===== config.mk =====
export PLATFORM = ihp-sg13g2
export DESIGN_NAME = line_route_loader
export DESIGN_NICKNAME = d
export VERILOG_FILES = /design/src/rtl/line_matrix_pkg.sv /design/src/rtl/line_route_table.sv /design/src/rtl/line_route_loader.sv
export SDC_FILE = /design/constraint.sdc
export NUM_CORES = 1
export LEC_CHECK = 0
export BUFFER_PORTS_ARGS = -buffer_cell sg13g2_buf_2
export CORE_ASPECT_RATIO = 1.4
export CORE_MARGIN = 20
export CORE_UTILIZATION = 54
export DETAILED_ROUTE_END_ITERATION = 7
export GPL_TIMING_DRIVEN = 0
export HOLD_SLACK_MARGIN = 0.15
export PLACE_DENSITY_LB_ADDON = 0.1
export SYNTH_ARGS = -nofsm -noshare
export SYNTH_HDL_FRONTEND = slang
export SYNTH_SLANG_ARGS = --single-unit

===== constraint.sdc =====
create_clock -name clk -period 1.25 [get_ports clk]
set_input_delay 0.25 -clock clk [delete_from_list [all_inputs] [get_ports clk]]
set_output_delay 0.25 -clock clk [all_outputs]
set_load 0.01 [all_outputs]

===== src/rtl/line_matrix_pkg.sv =====
// Shared widths and source-code encoding for the line crosspoint matrix.
// A source code selects const 0, const 1, or physical input line (code - SRC_LINE0).
package line_matrix_pkg;

  localparam int SRC_ZERO  = 0;
  localparam int SRC_ONE   = 1;
  localparam int SRC_LINE0 = 2;

  typedef enum logic {
    S_IDLE = 1'b0,
    S_LOAD = 1'b1
  } load_state_e;

  function automatic int sw_width(input int num_inputs);
    return $clog2(num_inputs + SRC_LINE0);
  endfunction

  function automatic int ow_width(input int num_outputs);
    return (num_outputs > 1) ? $clog2(num_outputs) : 1;
  endfunction

endpackage


===== src/rtl/line_route_table.sv =====
// Staged (host-written) and active (last broadcast) route tables, with a
// write port, a staged-to-active copy port and a registered readback port.
module line_route_table
  import line_matrix_pkg::*;
#(
  parameter int NUM_OUTPUTS = 10,
  parameter int SW          = 4,
  parameter int OW          = 4
) (
  input  logic          clk,
  input  logic          rstn,
  input  logic          wr_en_i,
  input  logic [OW-1:0] wr_addr_i,
  input  logic [SW-1:0] wr_data_i,
  input  logic          cp_en_i,
  input  logic [OW-1:0] cp_addr_i,
  input  logic [OW-1:0] sel_addr_i,
  output logic [SW-1:0] stg_data_o,
  output logic [SW-1:0] act_data_o,
  input  logic [OW-1:0] rd_addr_i,
  output logic [SW-1:0] rd_data_o
);

  localparam logic [OW:0] NUM_OUT_L = NUM_OUTPUTS[OW:0];

  logic [SW-1:0] staged_q [NUM_OUTPUTS];
  logic [SW-1:0] active_q [NUM_OUTPUTS];
  logic [SW-1:0] rd_q;
  logic [SW-1:0] rd_d;

  assign stg_data_o = staged_q[sel_addr_i];
  assign act_data_o = active_q[sel_addr_i];
  assign rd_data_o  = rd_q;

  always_comb begin
    rd_d = '0;
    if ({1'b0, rd_addr_i} < NUM_OUT_L) rd_d = active_q[rd_addr_i];
  end

  // Writes only happen in IDLE and copies only in LOAD, so they never collide.
  always_ff @(posedge clk) begin
    if (!rstn) begin
      for (int i = 0; i < NUM_OUTPUTS; i++) begin
        staged_q[i] <= SW'(SRC_ZERO);
        active_q[i] <= SW'(SRC_ZERO);
      end
      rd_q <= '0;
    end else begin
      if (wr_en_i) staged_q[wr_addr_i] <= wr_data_i;
      if (cp_en_i) active_q[cp_addr_i] <= staged_q[cp_addr_i];
      rd_q <= rd_d;
    end
  end

endmodule


===== src/rtl/line_route_loader.sv =====
// Host-facing route loader: stages writes, then walks every output ID on
// commit, broadcasting (output_select, input_select) to all crosspoints.
module line_route_loader
  import line_matrix_pkg::*;
#(
  parameter  int NUM_INPUTS  = 10,
  parameter  int NUM_OUTPUTS = 10,
  localparam int SW          = sw_width(NUM_INPUTS),
  localparam int OW          = ow_width(NUM_OUTPUTS)
) (
  input  logic          clk,
  input  logic          rstn,
  input  logic          cfg_valid,
  output logic          cfg_ready,
  input  logic [OW-1:0] cfg_output,
  input  logic [SW-1:0] cfg_input,
  input  logic          commit,
  output logic          busy,
  output logic          done,
  output logic          err,
  input  logic          err_clr,
  output logic [OW-1:0] output_select,
  output logic [SW-1:0] input_select,
  input  logic [OW-1:0] rd_addr,
  output logic [SW-1:0] rd_data
);

  localparam int          MAX_SRC   = NUM_INPUTS + SRC_LINE0 - 1;
  localparam logic [SW:0] MAX_SRC_L = MAX_SRC[SW:0];
  localparam logic [OW:0] NUM_OUT_L = NUM_OUTPUTS[OW:0];
  localparam int          LAST_I    = NUM_OUTPUTS - 1;
  localparam logic [OW-1:0] K_LAST  = LAST_I[OW-1:0];
  localparam logic [OW-1:0] K_ONE   = {{(OW-1){1'b0}}, 1'b1};

  load_state_e   state_q, state_d;
  logic [OW-1:0] k_q, k_d;
  logic          pending_q, pending_d;
  logic          done_q, done_d;
  logic          err_q, err_d;

  logic          accept;
  logic          legal;
  logic          wr_en;
  logic [SW-1:0] stg_data;
  logic [SW-1:0] act_data;

  assign cfg_ready = (state_q == S_IDLE);
  assign busy      = (state_q == S_LOAD);
  assign done      = done_q;
  assign err       = err_q;

  assign accept = cfg_valid && cfg_ready;
  assign legal  = ({1'b0, cfg_output} < NUM_OUT_L) && ({1'b0, cfg_input} <= MAX_SRC_L);
  assign wr_en  = accept && legal;

  // k holds its final value in IDLE, so output_select keeps the last address
  // and the idle broadcast re-sends that entry's active value.
  assign output_select = k_q;
  assign input_select  = busy ? stg_data : act_data;

  line_route_table #(
    .NUM_OUTPUTS (NUM_OUTPUTS),
    .SW          (SW),
    .OW          (OW)
  ) u_table (
    .clk        (clk),
    .rstn       (rstn),
    .wr_en_i    (wr_en),
    .wr_addr_i  (cfg_output),
    .wr_data_i  (cfg_input),
    .cp_en_i    (busy),
    .cp_addr_i  (k_q),
    .sel_addr_i (k_q),
    .stg_data_o (stg_data),
    .act_data_o (act_data),
    .rd_addr_i  (rd_addr),
    .rd_data_o  (rd_data)
  );

  always_ff @(posedge clk) begin
    if (!rstn) begin
      state_q   <= S_IDLE;
      k_q       <= '0;
      pending_q <= 1'b0;
      done_q    <= 1'b0;
      err_q     <= 1'b0;
    end else begin
      state_q   <= state_d;
      k_q       <= k_d;
      pending_q <= pending_d;
      done_q    <= done_d;
      err_q     <= err_d;
    end
  end

  always_comb begin
    state_d   = state_q;
    k_d       = k_q;
    pending_d = pending_q;
    done_d    = 1'b0;
    // A dropped write wins over a same-cycle clear.
    err_d     = (accept && !legal) ? 1'b1 : (err_clr ? 1'b0 : err_q);
    case (state_q)
      S_IDLE: begin
        if (commit) begin
          state_d = S_LOAD;
          k_d     = '0;
        end
      end
      S_LOAD: begin
        if (k_q == K_LAST) begin
          done_d = 1'b1;
          if (pending_q || commit) begin
            k_d       = '0;
            pending_d = 1'b0;
          end else begin
            state_d = S_IDLE;
          end
        end else begin
          k_d = k_q + K_ONE;
          if (commit) pending_d = 1'b1;
        end
      end
      default: state_d = S_IDLE;
    endcase
  end

endmodule


-- After elaboration in Yosys (flattened, before gate mapping)
Memories as Yosys holds them, arrays and structs flattened. A register that Yosys moved wholly into a read port is not among the register bits.
Cells that the tools add are included.
- $add $sub $neg: 1
- order comparisons: 3
- equality and inequality tests: 4
- muxes and demuxes: 32
- bitwise logic cells: 1
- reduce and logical (&&, ||, !) cells: 15
- operators with widths (operator ; count):
    2-to-1 mux 4 bit ; 12
    2-to-1 mux 1 bit ; 18
    less-than comparator 4 bit (second input constant) ; 2
    case mux 4 bit (2 select lines) ; 1
    OR reduction 4 bit ; 2
    AND reduction 2 bit ; 3
    adder 4 x 1 -> 4 bit (second input constant) ; 1
    == test 4 bit (second input constant) ; 1
    less-or-equal comparator 4 bit (second input constant) ; 1
    logical AND 1 bit ; 4
    inequality test 2 x 1 -> 1 bit (second input constant) ; 2
    nonzero test 2 bit ; 2
    inequality test 3 x 2 -> 1 bit (second input constant) ; 1
    AND reduction 3 bit ; 1
    logical NOT 1 bit ; 2
    case mux 1 bit (2 select lines) ; 1
    logical OR 1 bit ; 1
    inverter 1 bit ; 1
- register bits: 8
- RAM bits: 80
- bits of input ports: 17
- memories: 2
- memories (name ; depth ; bits a word ; rd ports ; clocked after Yosys merged registers in ; write ports ; line ; text):
    u_table.active_q ; 10 ; 4 ; 2 ; 2 ; 10 ; line_route_table.sv:27 ; logic [SW-1:0] active_q [NUM_OUTPUTS];
    u_table.staged_q ; 10 ; 4 ; 1 ; 1 ; 10 ; line_route_table.sv:26 ; logic [SW-1:0] staged_q [NUM_OUTPUTS];

-- Depth between registers and ports, before layout
Gate-level depths: netlist of the first run.
- depth after elaboration: 8
- depth in mapped cells: 8

-- Modules after synthesis
A second synthesis of the first run with hierarchy kept.
- cell total of the unflattened synthesis: 725
- area, all modules: 14281.0 um^2
- modules (own cells, without submodules) (module ; times used ; cells each ; area each (um^2)):
    line_route_table ; 1 ; 671 ; 13439.2
    line_route_loader ; 1 ; 54 ; 841.8

-- Worst setup path after synthesis of the first run
OpenSTA, ideal clock, no wires.
- kind: flip-flop to output port
- from: register with a tool-made name
- to: output input_select[0]
- data arrival time: 1.070 ns
- required time: 1.000 ns
- setup slack: -0.070 ns
- stages on the path, launching flop included: 8
- path buffers: 3
- cells stage by stage: dfrbpq_1 -> buf_8 -> buf_4 -> buf_4 -> mux2_1 -> mux4_1 -> a22oi_1 -> o21ai_1
- RTL lines (item ; line ; text):
    to (decl) ; line_route_loader.sv:23 ; output logic [SW-1:0] input_select,

==> run summary, run 1 <==
Setup violations remaining at the end of the flow were counted as between 60 and 70. The H-tree depth reported by CTS is 5. The number of remaining DRC errors came out at 0.

Yosys attributes the largest share of cell area to sg13g2_dfrbpq_1 51%, sg13g2_mux4_1 8.2%, sg13g2_o21ai_1 6.9%, sg13g2_mux2_1 5.8%, sg13g2_nand3_1 4.6%. The detailed-router iteration count before antenna repair is 4. The initial cell density of the core came out at 0.5525. The number of violations reported at the end of detailed-routing iteration 0 came out at approximately 550. The final net count is ~960. The die area came out at between 0.03 and 0.04 mm². Once detailed placement completed, the half-perimeter wirelength came to just under 20 mm. The final critical-path required period came out at about 2.1 ns. The initial antenna violation count is 0. The worst setup path is captured at a primary output. The total congestion overflow after global routing came out at 0. For this run, the total global-route usage over all layers was measured as 0.1073.

After synthesis, the mean cell area works out to 18.24 µm². The via count of the first global-routing pass was between 5,000 and 6,000. For the worst-skew pair, the clock arrives at the later sink with an insertion delay of ~0.38 ns. The total placed cells including tap cells is slightly above 800.

The type of element launching the critical path is a flip-flop. Synthesis produced about 640 cells. The share of the Yosys chip area taken by registers is 0.5052. The die width is between 150 and 200 µm. Setup repair after global routing could not meet its margin everywhere. The clock tree skew after final layout came out at 0.02127 ns.

The timing-limited maximum frequency came out at 483.0 MHz. The startpoint identified for the worst hold timing path is cfg_valid. Of the cells placed in the final design, the portion with a size suffix greater than 1 is 0.2310. The final cycle utilization of the critical path is 1.656.

The number of tap instances came out at 0. The count of antenna-violating nets left after detailed routing came out at 0. The synthesized design spends more area on one cell type than any other, namely sg13g2_dfrbpq_1. The standard cell area after detailed placement came out at about 0.013 mm². The area growth from synthesis to layout is 41.81%. Synthesis inferred between 100 and 150 register bits. The checks that failed: fanout limit, setup timing. In this run the tightest slew margin relative to its limit is 0.8397. The total power consumption of the routed design is roughly 11,000 µW. In this run the tool buffered the top-level ports with 25 buffer cells.

TritonCTS built the clock tree. After layout, the worst setup slack is -0.8203 ns. The design area came out at about 0.017 mm². The global-route wire length before repair is just over 40 mm.

The flow ran to the end, but the final reports show violations. The number of placement rows came out at 45. The tightest min-delay check is of the input pin to flip-flop type. Pin placement for this block handled 33 I/O pins. The largest fanout on the critical path came out at 3. The count of pins over their slew limit came out at 0. The total power density per cell area is between 600 and 700 mW/mm².

The hold violation count in the final report came out at 0. The arrival time reported for the critical path endpoint is around 1.8 ns. Clock-pin slew was measured on the worst setup and hold paths at about 0.020 ns. The weighted congestion reported at the end of routability-driven placement is 0.5102. The largest net degree at the start of global routing came out at 17. For this run, the share of the core covered by cells in the final layout is 0.7835. The average routed wire per standard cell is around 31 µm. The number of antenna diodes came out at 0. The floorplan step defined a core boundary enclosing around 0.021 mm². In this run the vertical extent of the chip is roughly 210 µm.

The sink count of the clock tree is 120. The reported leakage power came out at ~0.45 µW. The finished layout holds about 950 standard cells, fillers aside. The CTS buffer count is 49. The data required time of the critical path came out at 1.00 ns.

The max-capacitance violation count is 0. The number of buffers between clock root and the deepest sink is 3. The kind of critical path is flip-flop to primary output. The routed via count is around 6,200. The top-area cell type share of the netlist area is 0.5052.

The routed via count divided by cell count came out at ~6.5. The pin slew with the least headroom to its limit is between 0.4 and 0.5 ns. The total wirelength of the detailed-routed design came out at 29.10 mm. The count of synthesis-stage warnings from yosys came out at 3.

The count of unique library cells instantiated by Yosys came out at 30. Clock tree synthesis selected as its root buffer the cell sg13g2_buf_8. The netlist area before placement came out at 0.01164 mm². The max-fanout violation count came out at 1.

Across the VDD grid, the largest voltage drop is about 20 mV.
through the flow:
stage / setup slack, ns / hold slack (ns) / setup TNS, ns
3_3_place_gp: -0.2832 / 0.2744 / -4.207
2_1_floorplan: 0.02053 / 0.2622 / 0
3_5_place_dp: -1.076 / 0.2810 / -43.88
5_1_grt: -0.8796 / 0.1920 / -26.10
4_1_cts: -0.7033 / 0.1517 / -8.746
6_report: -0.8203 / 0.1693 / -23.32
what timing repair did:
item / CTS / global route
resized for setup: 90 / 82
pin swaps: 29 / 39
endpoints found under the setup margin: 81 / 81
gates cloned: 0 / 0
setup buffers: 43 / 32
endpoints found under the hold margin: 10 / 8
hold buffers: 6 / 3
layout by cell type (no fill, tap or decap), drive strengths merged, types with 3 or more instances in the layout:
cell	Yosys	final
or2	7	7
inv	13	21
a21o	7	7
buf	57	231
dlygate4sd3	0	9
nor2	34	34
mux4	25	25
nand3	59	59
a22oi	8	8
nor2b	19	19
nand2b	16	16
tiehi	1	120
and2	18	18
mux2	37	37
a221oi	7	7
a21oi	40	40
nor3	14	14
dfrbpq	120	120
nand2	57	57
nor4	3	3
o21ai	88	88
kinds of logic after synthesis:
family | Yosys count | synth area share
AND/OR/NAND/NOR | 235 | 0.1773
AO/OA/AOI/OAI | 150 | 0.1236
flip-flops | 120 | 0.5052
buffers and inverters | 70 | 0.05379
multiplexers | 62 | 0.1395
other | 1 | 0.0006237
worst paths after layout:
check	end	slack, ns	cells after the start
worst max-delay path	input_select[0]	-0.82	11
worst min-delay path	err	0.17	4
worst min register to register	u_table.active_q[13][2]	0.29	2
worst max register to register	u_table.active_q[1][1]	-0.76	20
worst max-delay path, stage by stage (launching register included):
cell and delay, ns:
sg13g2_dfrbpq_2 0.21, sg13g2_buf_8 0.09, sg13g2_buf_1 0.07, sg13g2_mux2_1 0.16, sg13g2_a21oi_1 0.10, sg13g2_o21ai_1 0.19
sg13g2_nand3_1 0.19, sg13g2_buf_2 0.13, sg13g2_buf_8 0.08, sg13g2_buf_16 0.07, sg13g2_o21ai_1 0.09, sg13g2_buf_2 0.10
synthesized netlist by cell type, drive strengths merged:
master  instances
a21o            7
inv            13
a21oi          40
or4             2
nand3          59
and3            2
a22oi           8
nor3           14
mux4           25
buf            57
dfrbpq        120
o21ai          88
tiehi           1
a221oi          7
mux2           37
nand2b         16
nand3b          1
or2             7
or3             1
nand2          57
nand4           2
nor2           34
nor4            3
and2           18
nor2b          19
registers in the layout, summed over array words and instances (netlist names), named ones only:
register           count
err                    1
done                   1
u_table.staged_q      40
output_select          4
u_table.rd_data_o      4
busy                   1
u_table.active_q      64
pending_q              1
area by class of cell:
cell class	count	area, µm²
clock buffers	50	1511
tie cells	120	870.9
multi-input cells	447	5303
fillers	759	4561
clock inverters	8	43.55
plain buffers	55	765.7
flip-flops and latches	120	5882
inverters	13	79.83
repair buffers	135	2047
per-layer routing:
metal / vias up / track usage / routed length (µm)
Metal5: - / 0 / 7
Metal4: 6 / 0.01986 / 3340
Metal3: 365 / 0.1354 / 10260
Metal2: 2909 / 0.2941 / 15490
Metal1: 2902 / - / -
report_power, final:
| part | switching (µW) | internal (µW) |
|---|---|---|
| clock | 1540 | 3820 |
| combinational | 320 | 333 |
| sequential | 11.0 | 5240 |
Note: power is estimated with default switching activity, not from simulation.
==> run 2, diff against run 1 <==
--- a/config.mk
+++ b/config.mk
@@ -5,6 +5,7 @@
 export SDC_FILE = /design/constraint.sdc
 export NUM_CORES = 1
 export LEC_CHECK = 0
+export ABC_AREA = 1
 export BUFFER_PORTS_ARGS = -buffer_cell sg13g2_buf_2
 export CORE_ASPECT_RATIO = 1.4
 export CORE_MARGIN = 20
==> run 2 against run 1 <==
  * Largest cell class unchanged
  * Register-to-register slack improved by 0.58 ns
  * Combinational power increased by 55%
  * Cell count rose by 31%
  * The flow still finishes with violations (fanout limit, setup timing)
  * Sequential power shrank 1%
  * Routed wire length rose by 30%
  * Core utilization increased by 4.2 points
==> run summary, run 2 <==
The max-fanout violation count came to 1 (unchanged). The largest net degree at the start of global routing came to 17 (unchanged). The clock tree root driver cell is sg13g2_buf_8 (unchanged). The largest fanout on the critical path came to 4 (was 3). The highest ir drop seen on vdd is 8.127 mV (was 20.30 mV).

The die area came to 0.03688 mm² (was 0.03506 mm²). The final cycle utilization of the critical path is 1.527 (was 1.656). The cell that appears most often on the critical path is sg13g2_buf_16.

The top register by number of flip-flops is u_table.active_q (unchanged). The data required time of the critical path came out at 1.00 ns (about the same). The global-route wire length before repair is 51.61 mm (was 41.47 mm). The number of placement rows is 46 (was 45).

The initial antenna violation count came out at 0 (unchanged). The final cell count without fillers was 1,245 (was 948). The HPWL after detailed placement is 22.82 mm (was 19.57 mm). The TritonCTS clock tree is done (unchanged). The dominant synthesized flop cell was sg13g2_dfrbpq_1 (unchanged). The number of tap instances is 0 (unchanged). The count of input and output buffers is 29 (was 25). The leading cell type in the layout, fill and taps excluded is sg13g2_nand2_1 (was sg13g2_tiehi). The weighted congestion reported at the end of routability-driven placement came to 0.5171 (was 0.5102).

The standard cell area after detailed placement came out at 0.01388 mm² (was 0.01300 mm²). The pin slew with the least headroom to its limit came to 0.3467 ns (was 0.4019 ns). The proportion of layout cells with a drive suffix above 1 came out at 0.2482 (was 0.2310). The CTS buffer count is 49 (unchanged).

The max-capacitance violation count is 0 (unchanged). The synthesized instance count came out at 902 (was 638). The routed via count divided by cell count is 6.413 (was 6.521). The final setup violation count came to 72 (was 61). The part of the Yosys area used for sequential elements is 0.4737 (was 0.5052). The number of remaining DRC errors came out at 0 (unchanged).

The I/O pin total is 33 (unchanged). Violations in the final reports: fanout limit, setup timing (unchanged). The routed via count came out at 7,984 (was 6,182). The synthesized area per cell came out at 13.76 µm² (was 18.24 µm²). The type of element launching the critical path was a flip-flop (unchanged). The flip-flop and latch count after synthesis came out at 120 (unchanged). The clock slew seen by the registers of the worst setup and hold paths came to 0.03 ns (was 0.02 ns). The total of fill cells in the finished design came out at 774 (was 759). The total congestion overflow after global routing came out at 0 (unchanged). The worst slew slack as a fraction of its limit is 0.8617 (was 0.8397). The type of the tightest min-delay check is input pin to flip-flop (unchanged). The via count of the first global-routing pass came out at 7,079 (was 5,745). The flip-flop count of the largest register after layout is 64 (unchanged).

The number of antenna diodes came to 0 (unchanged). The worst hold path startpoint is cfg_output[3] (was cfg_valid). The H-tree depth reported by CTS came out at 5 (unchanged). The core footprint came out at 0.02220 mm² (was 0.02107 mm²). The arrival time reported for the critical path endpoint came out at 1.66 ns (was 1.82 ns). The die height is 219.4 µm (was 213.7 µm). The final setup slack of the worst path came out at -0.6586 ns (was -0.8203 ns). Cell types with the highest counts after synthesis: 229 x sg13g2_nand2_1, 163 x sg13g2_nand3_1, 120 x sg13g2_dfrbpq_1 (was 120 x sg13g2_dfrbpq_1, 88 x sg13g2_o21ai_1, 59 x sg13g2_nand3_1).

The largest stage delay on the critical path is 0.19 ns (was 0.21 ns). The number of buffers between clock root and the deepest sink is 3 (unchanged). The total placed cells including tap cells is 1,097 (was 815). The final critical-path required period was 1.909 ns (was 2.070 ns). The kind of critical path is flip-flop to primary output (unchanged). Largest registers in the final layout: u_table.active_q x64, u_table.staged_q x40 (unchanged). The initial cell density of the core was 0.5590 (was 0.5525). The later-pin clock latency in the skew report came to 0.37 ns (was 0.38 ns). The cell taking the most area after synthesis is sg13g2_dfrbpq_1 (unchanged). The number of violations reported at the end of detailed-routing iteration 0 came out at 726 (was 554).

Unrepaired setup endpoints after global routing: yes (unchanged). Largest cells by area after synthesis: sg13g2_dfrbpq_1 47%, sg13g2_nand2_1 13%, sg13g2_nand3_1 12%, sg13g2_o21ai_1 5.4%, sg13g2_a21oi_1 4.8% (was sg13g2_dfrbpq_1 51%, sg13g2_mux4_1 8.2%, sg13g2_o21ai_1 6.9%, sg13g2_mux2_1 5.8%, sg13g2_nand3_1 4.6%). The final net count came out at 1,256 (was 958). Worst path cell trace: buf_8, inv_8, buf_16, buf_16, buf_16, buf_1, a21oi_2, o21ai_1, o21ai_1, nand2_1, nand2_2, nand3_1, nand2_2, buf_2 (was buf_8, buf_1, mux2_1, a21oi_1, o21ai_1, nand3_1, buf_2, buf_8, buf_16, o21ai_1, buf_2). The synthesis-to-layout area growth is 47.69% (was 41.81%).

Result of the run: complete, but fails checks (unchanged). The hold violation count in the final report is 0 (unchanged). The count of pins over their slew limit is 0 (unchanged). The count of synthesis-stage warnings from yosys was 3 (unchanged). The buffering stage count on the worst path with inverters included is 7 (was 6). The total routing resource utilization after global routing came out at 0.1267 (was 0.1073). The count of antenna-violating nets left after detailed routing came out at 0 (unchanged).

The clock tree skew after final layout came out at 0.01129 ns (was 0.02127 ns). The most frequent cell after synthesis is sg13g2_nand2_1 (was sg13g2_dfrbpq_1). The kind of end point of the critical path is a primary output (unchanged). The netlist area before placement came out at 0.01241 mm² (was 0.01164 mm²). The sink count of the clock tree was 120 (unchanged). Most frequent cells in the layout: 183 x sg13g2_nand2_1, 163 x sg13g2_nand3_1, 120 x sg13g2_tiehi, 117 x sg13g2_dfrbpq_1, 89 x sg13g2_inv_1 (was 120 x sg13g2_tiehi, 118 x sg13g2_dfrbpq_1, 88 x sg13g2_o21ai_1, 68 x sg13g2_buf_8, 65 x sg13g2_buf_1).

The top cell family by delay on the critical path is buffers and inverters (unchanged). The slowest library cell on the worst path was sg13g2_dfrbpq_2 (unchanged). The die width is 168.1 µm (was 164.1 µm).

The count of unique library cells instantiated by Yosys is 29 (was 30). The average routed wire per standard cell is 30.35 µm (was 30.69 µm). The share of the core filled with cells came to 0.8256 (was 0.7835).

The total power density per cell area is 634.4 mW/mm² (was 682.3 mW/mm²). The top-area cell type share of the netlist area is 0.4737 (was 0.5052). The reported leakage power came out at 0.4353 µW (was 0.4480 µW). The design area is 0.01833 mm² (was 0.01650 mm²). The total wirelength of the detailed-routed design was 37.79 mm (was 29.10 mm). The detailed-router iteration count before antenna repair was 5 (was 4).

The worst hold slack is 0.1803 ns (was 0.1693 ns). The timing-limited maximum frequency came out at 523.9 MHz (was 483.0 MHz). The worst slack at placement is -0.9096 ns (was -1.076 ns).
[run 2: cell count changes after synthesis, sizes merged, moves of 5 or more]
cell	delta
a21oi	+26
and2	-17
o21ai	-14
mux4	-25
mux2	-37
a221oi	-7
a21o	-6
nand3	+104
nand2b	+5
nor2	+5
inv	+76
nand2	+189
nor3	-8
or2	-7
[run 2: power breakdown]
group / total (µW) / switching (µW) / internal [µW]
Sequential: 5190 / 14.0 / 5180
Clock: 5430 / 1620 / 3810
Combinational: 1010 / 516 / 489
[run 2: per-layer routing]
layer	vias to the layer above	global-route usage	wire length, µm
Metal5	-	0	167
Metal4	33	0.03032	6297
Metal3	676	0.1546	12830
Metal2	3662	0.3499	18490
Metal1	3613	-	-
[run 2: layout make-up]
type	instances	area, µm²	area share
tie	120	870.9	0.04752
sequential	120	5884	0.3210
timing repair buffer	169	2729	0.1489
multi-input combinational	639	5732	0.3127
clock buffer	49	1504	0.08206
clock inverter	8	43.55	0.002376
buffer	51	1014	0.05534
inverter	89	551.6	0.03009
[run 2: repair_timing]
item                                   4_1_cts  5_1_grt
setup endpoints to repair                  116      110
hold buffers                                11        0
endpoints found under the hold margin       16        0
setup buffers                               58       47
resized for setup                          196      113
pin swaps                                   29       55
[run 2: path summary, 6_finish.rpt]
| kind | endpoint | slack (ns) | cells past startpoint |
|---|---|---|---|
| worst max-delay path | input_select[3] | -0.66 | 14 |
| worst min-delay path | u_table.staged_q[8][3] | 0.18 | 4 |
| worst max register to register | u_table.active_q[11][3] | -0.18 | 14 |
| worst min register to register | u_table.staged_q[9][3] | 0.29 | 2 |
[run 2: stage by stage]
stage / total power, µW / TNS (ns)
after floorplan: 5560 / 0
after global placement: 5727 / -11.58
after detailed placement: 5769 / -49.68
after CTS: 11380 / -4.793
after global routing: 11900 / -13.49
final: 11630 / -7.309
[run 2: kinds of logic (layout without fill, tap and decap cells)]
group | count (synthesis) | after routing | synth area share
AOI/OAI and AO/OA | 145 | 145 | 0.1069
buffers and inverters | 142 | 366 | 0.09021
DFF | 120 | 120 | 0.4737
other | 1 | 120 | 0.0005848
and+or+nand+nor | 494 | 494 | 0.3287
[run 2: tightest hold or removal path, stage by stage]
cell,delay [ns]
sg13g2_buf_4,0.09
sg13g2_nand2_2,0.08
sg13g2_nand3_1,0.05
sg13g2_nand2_1,0.04
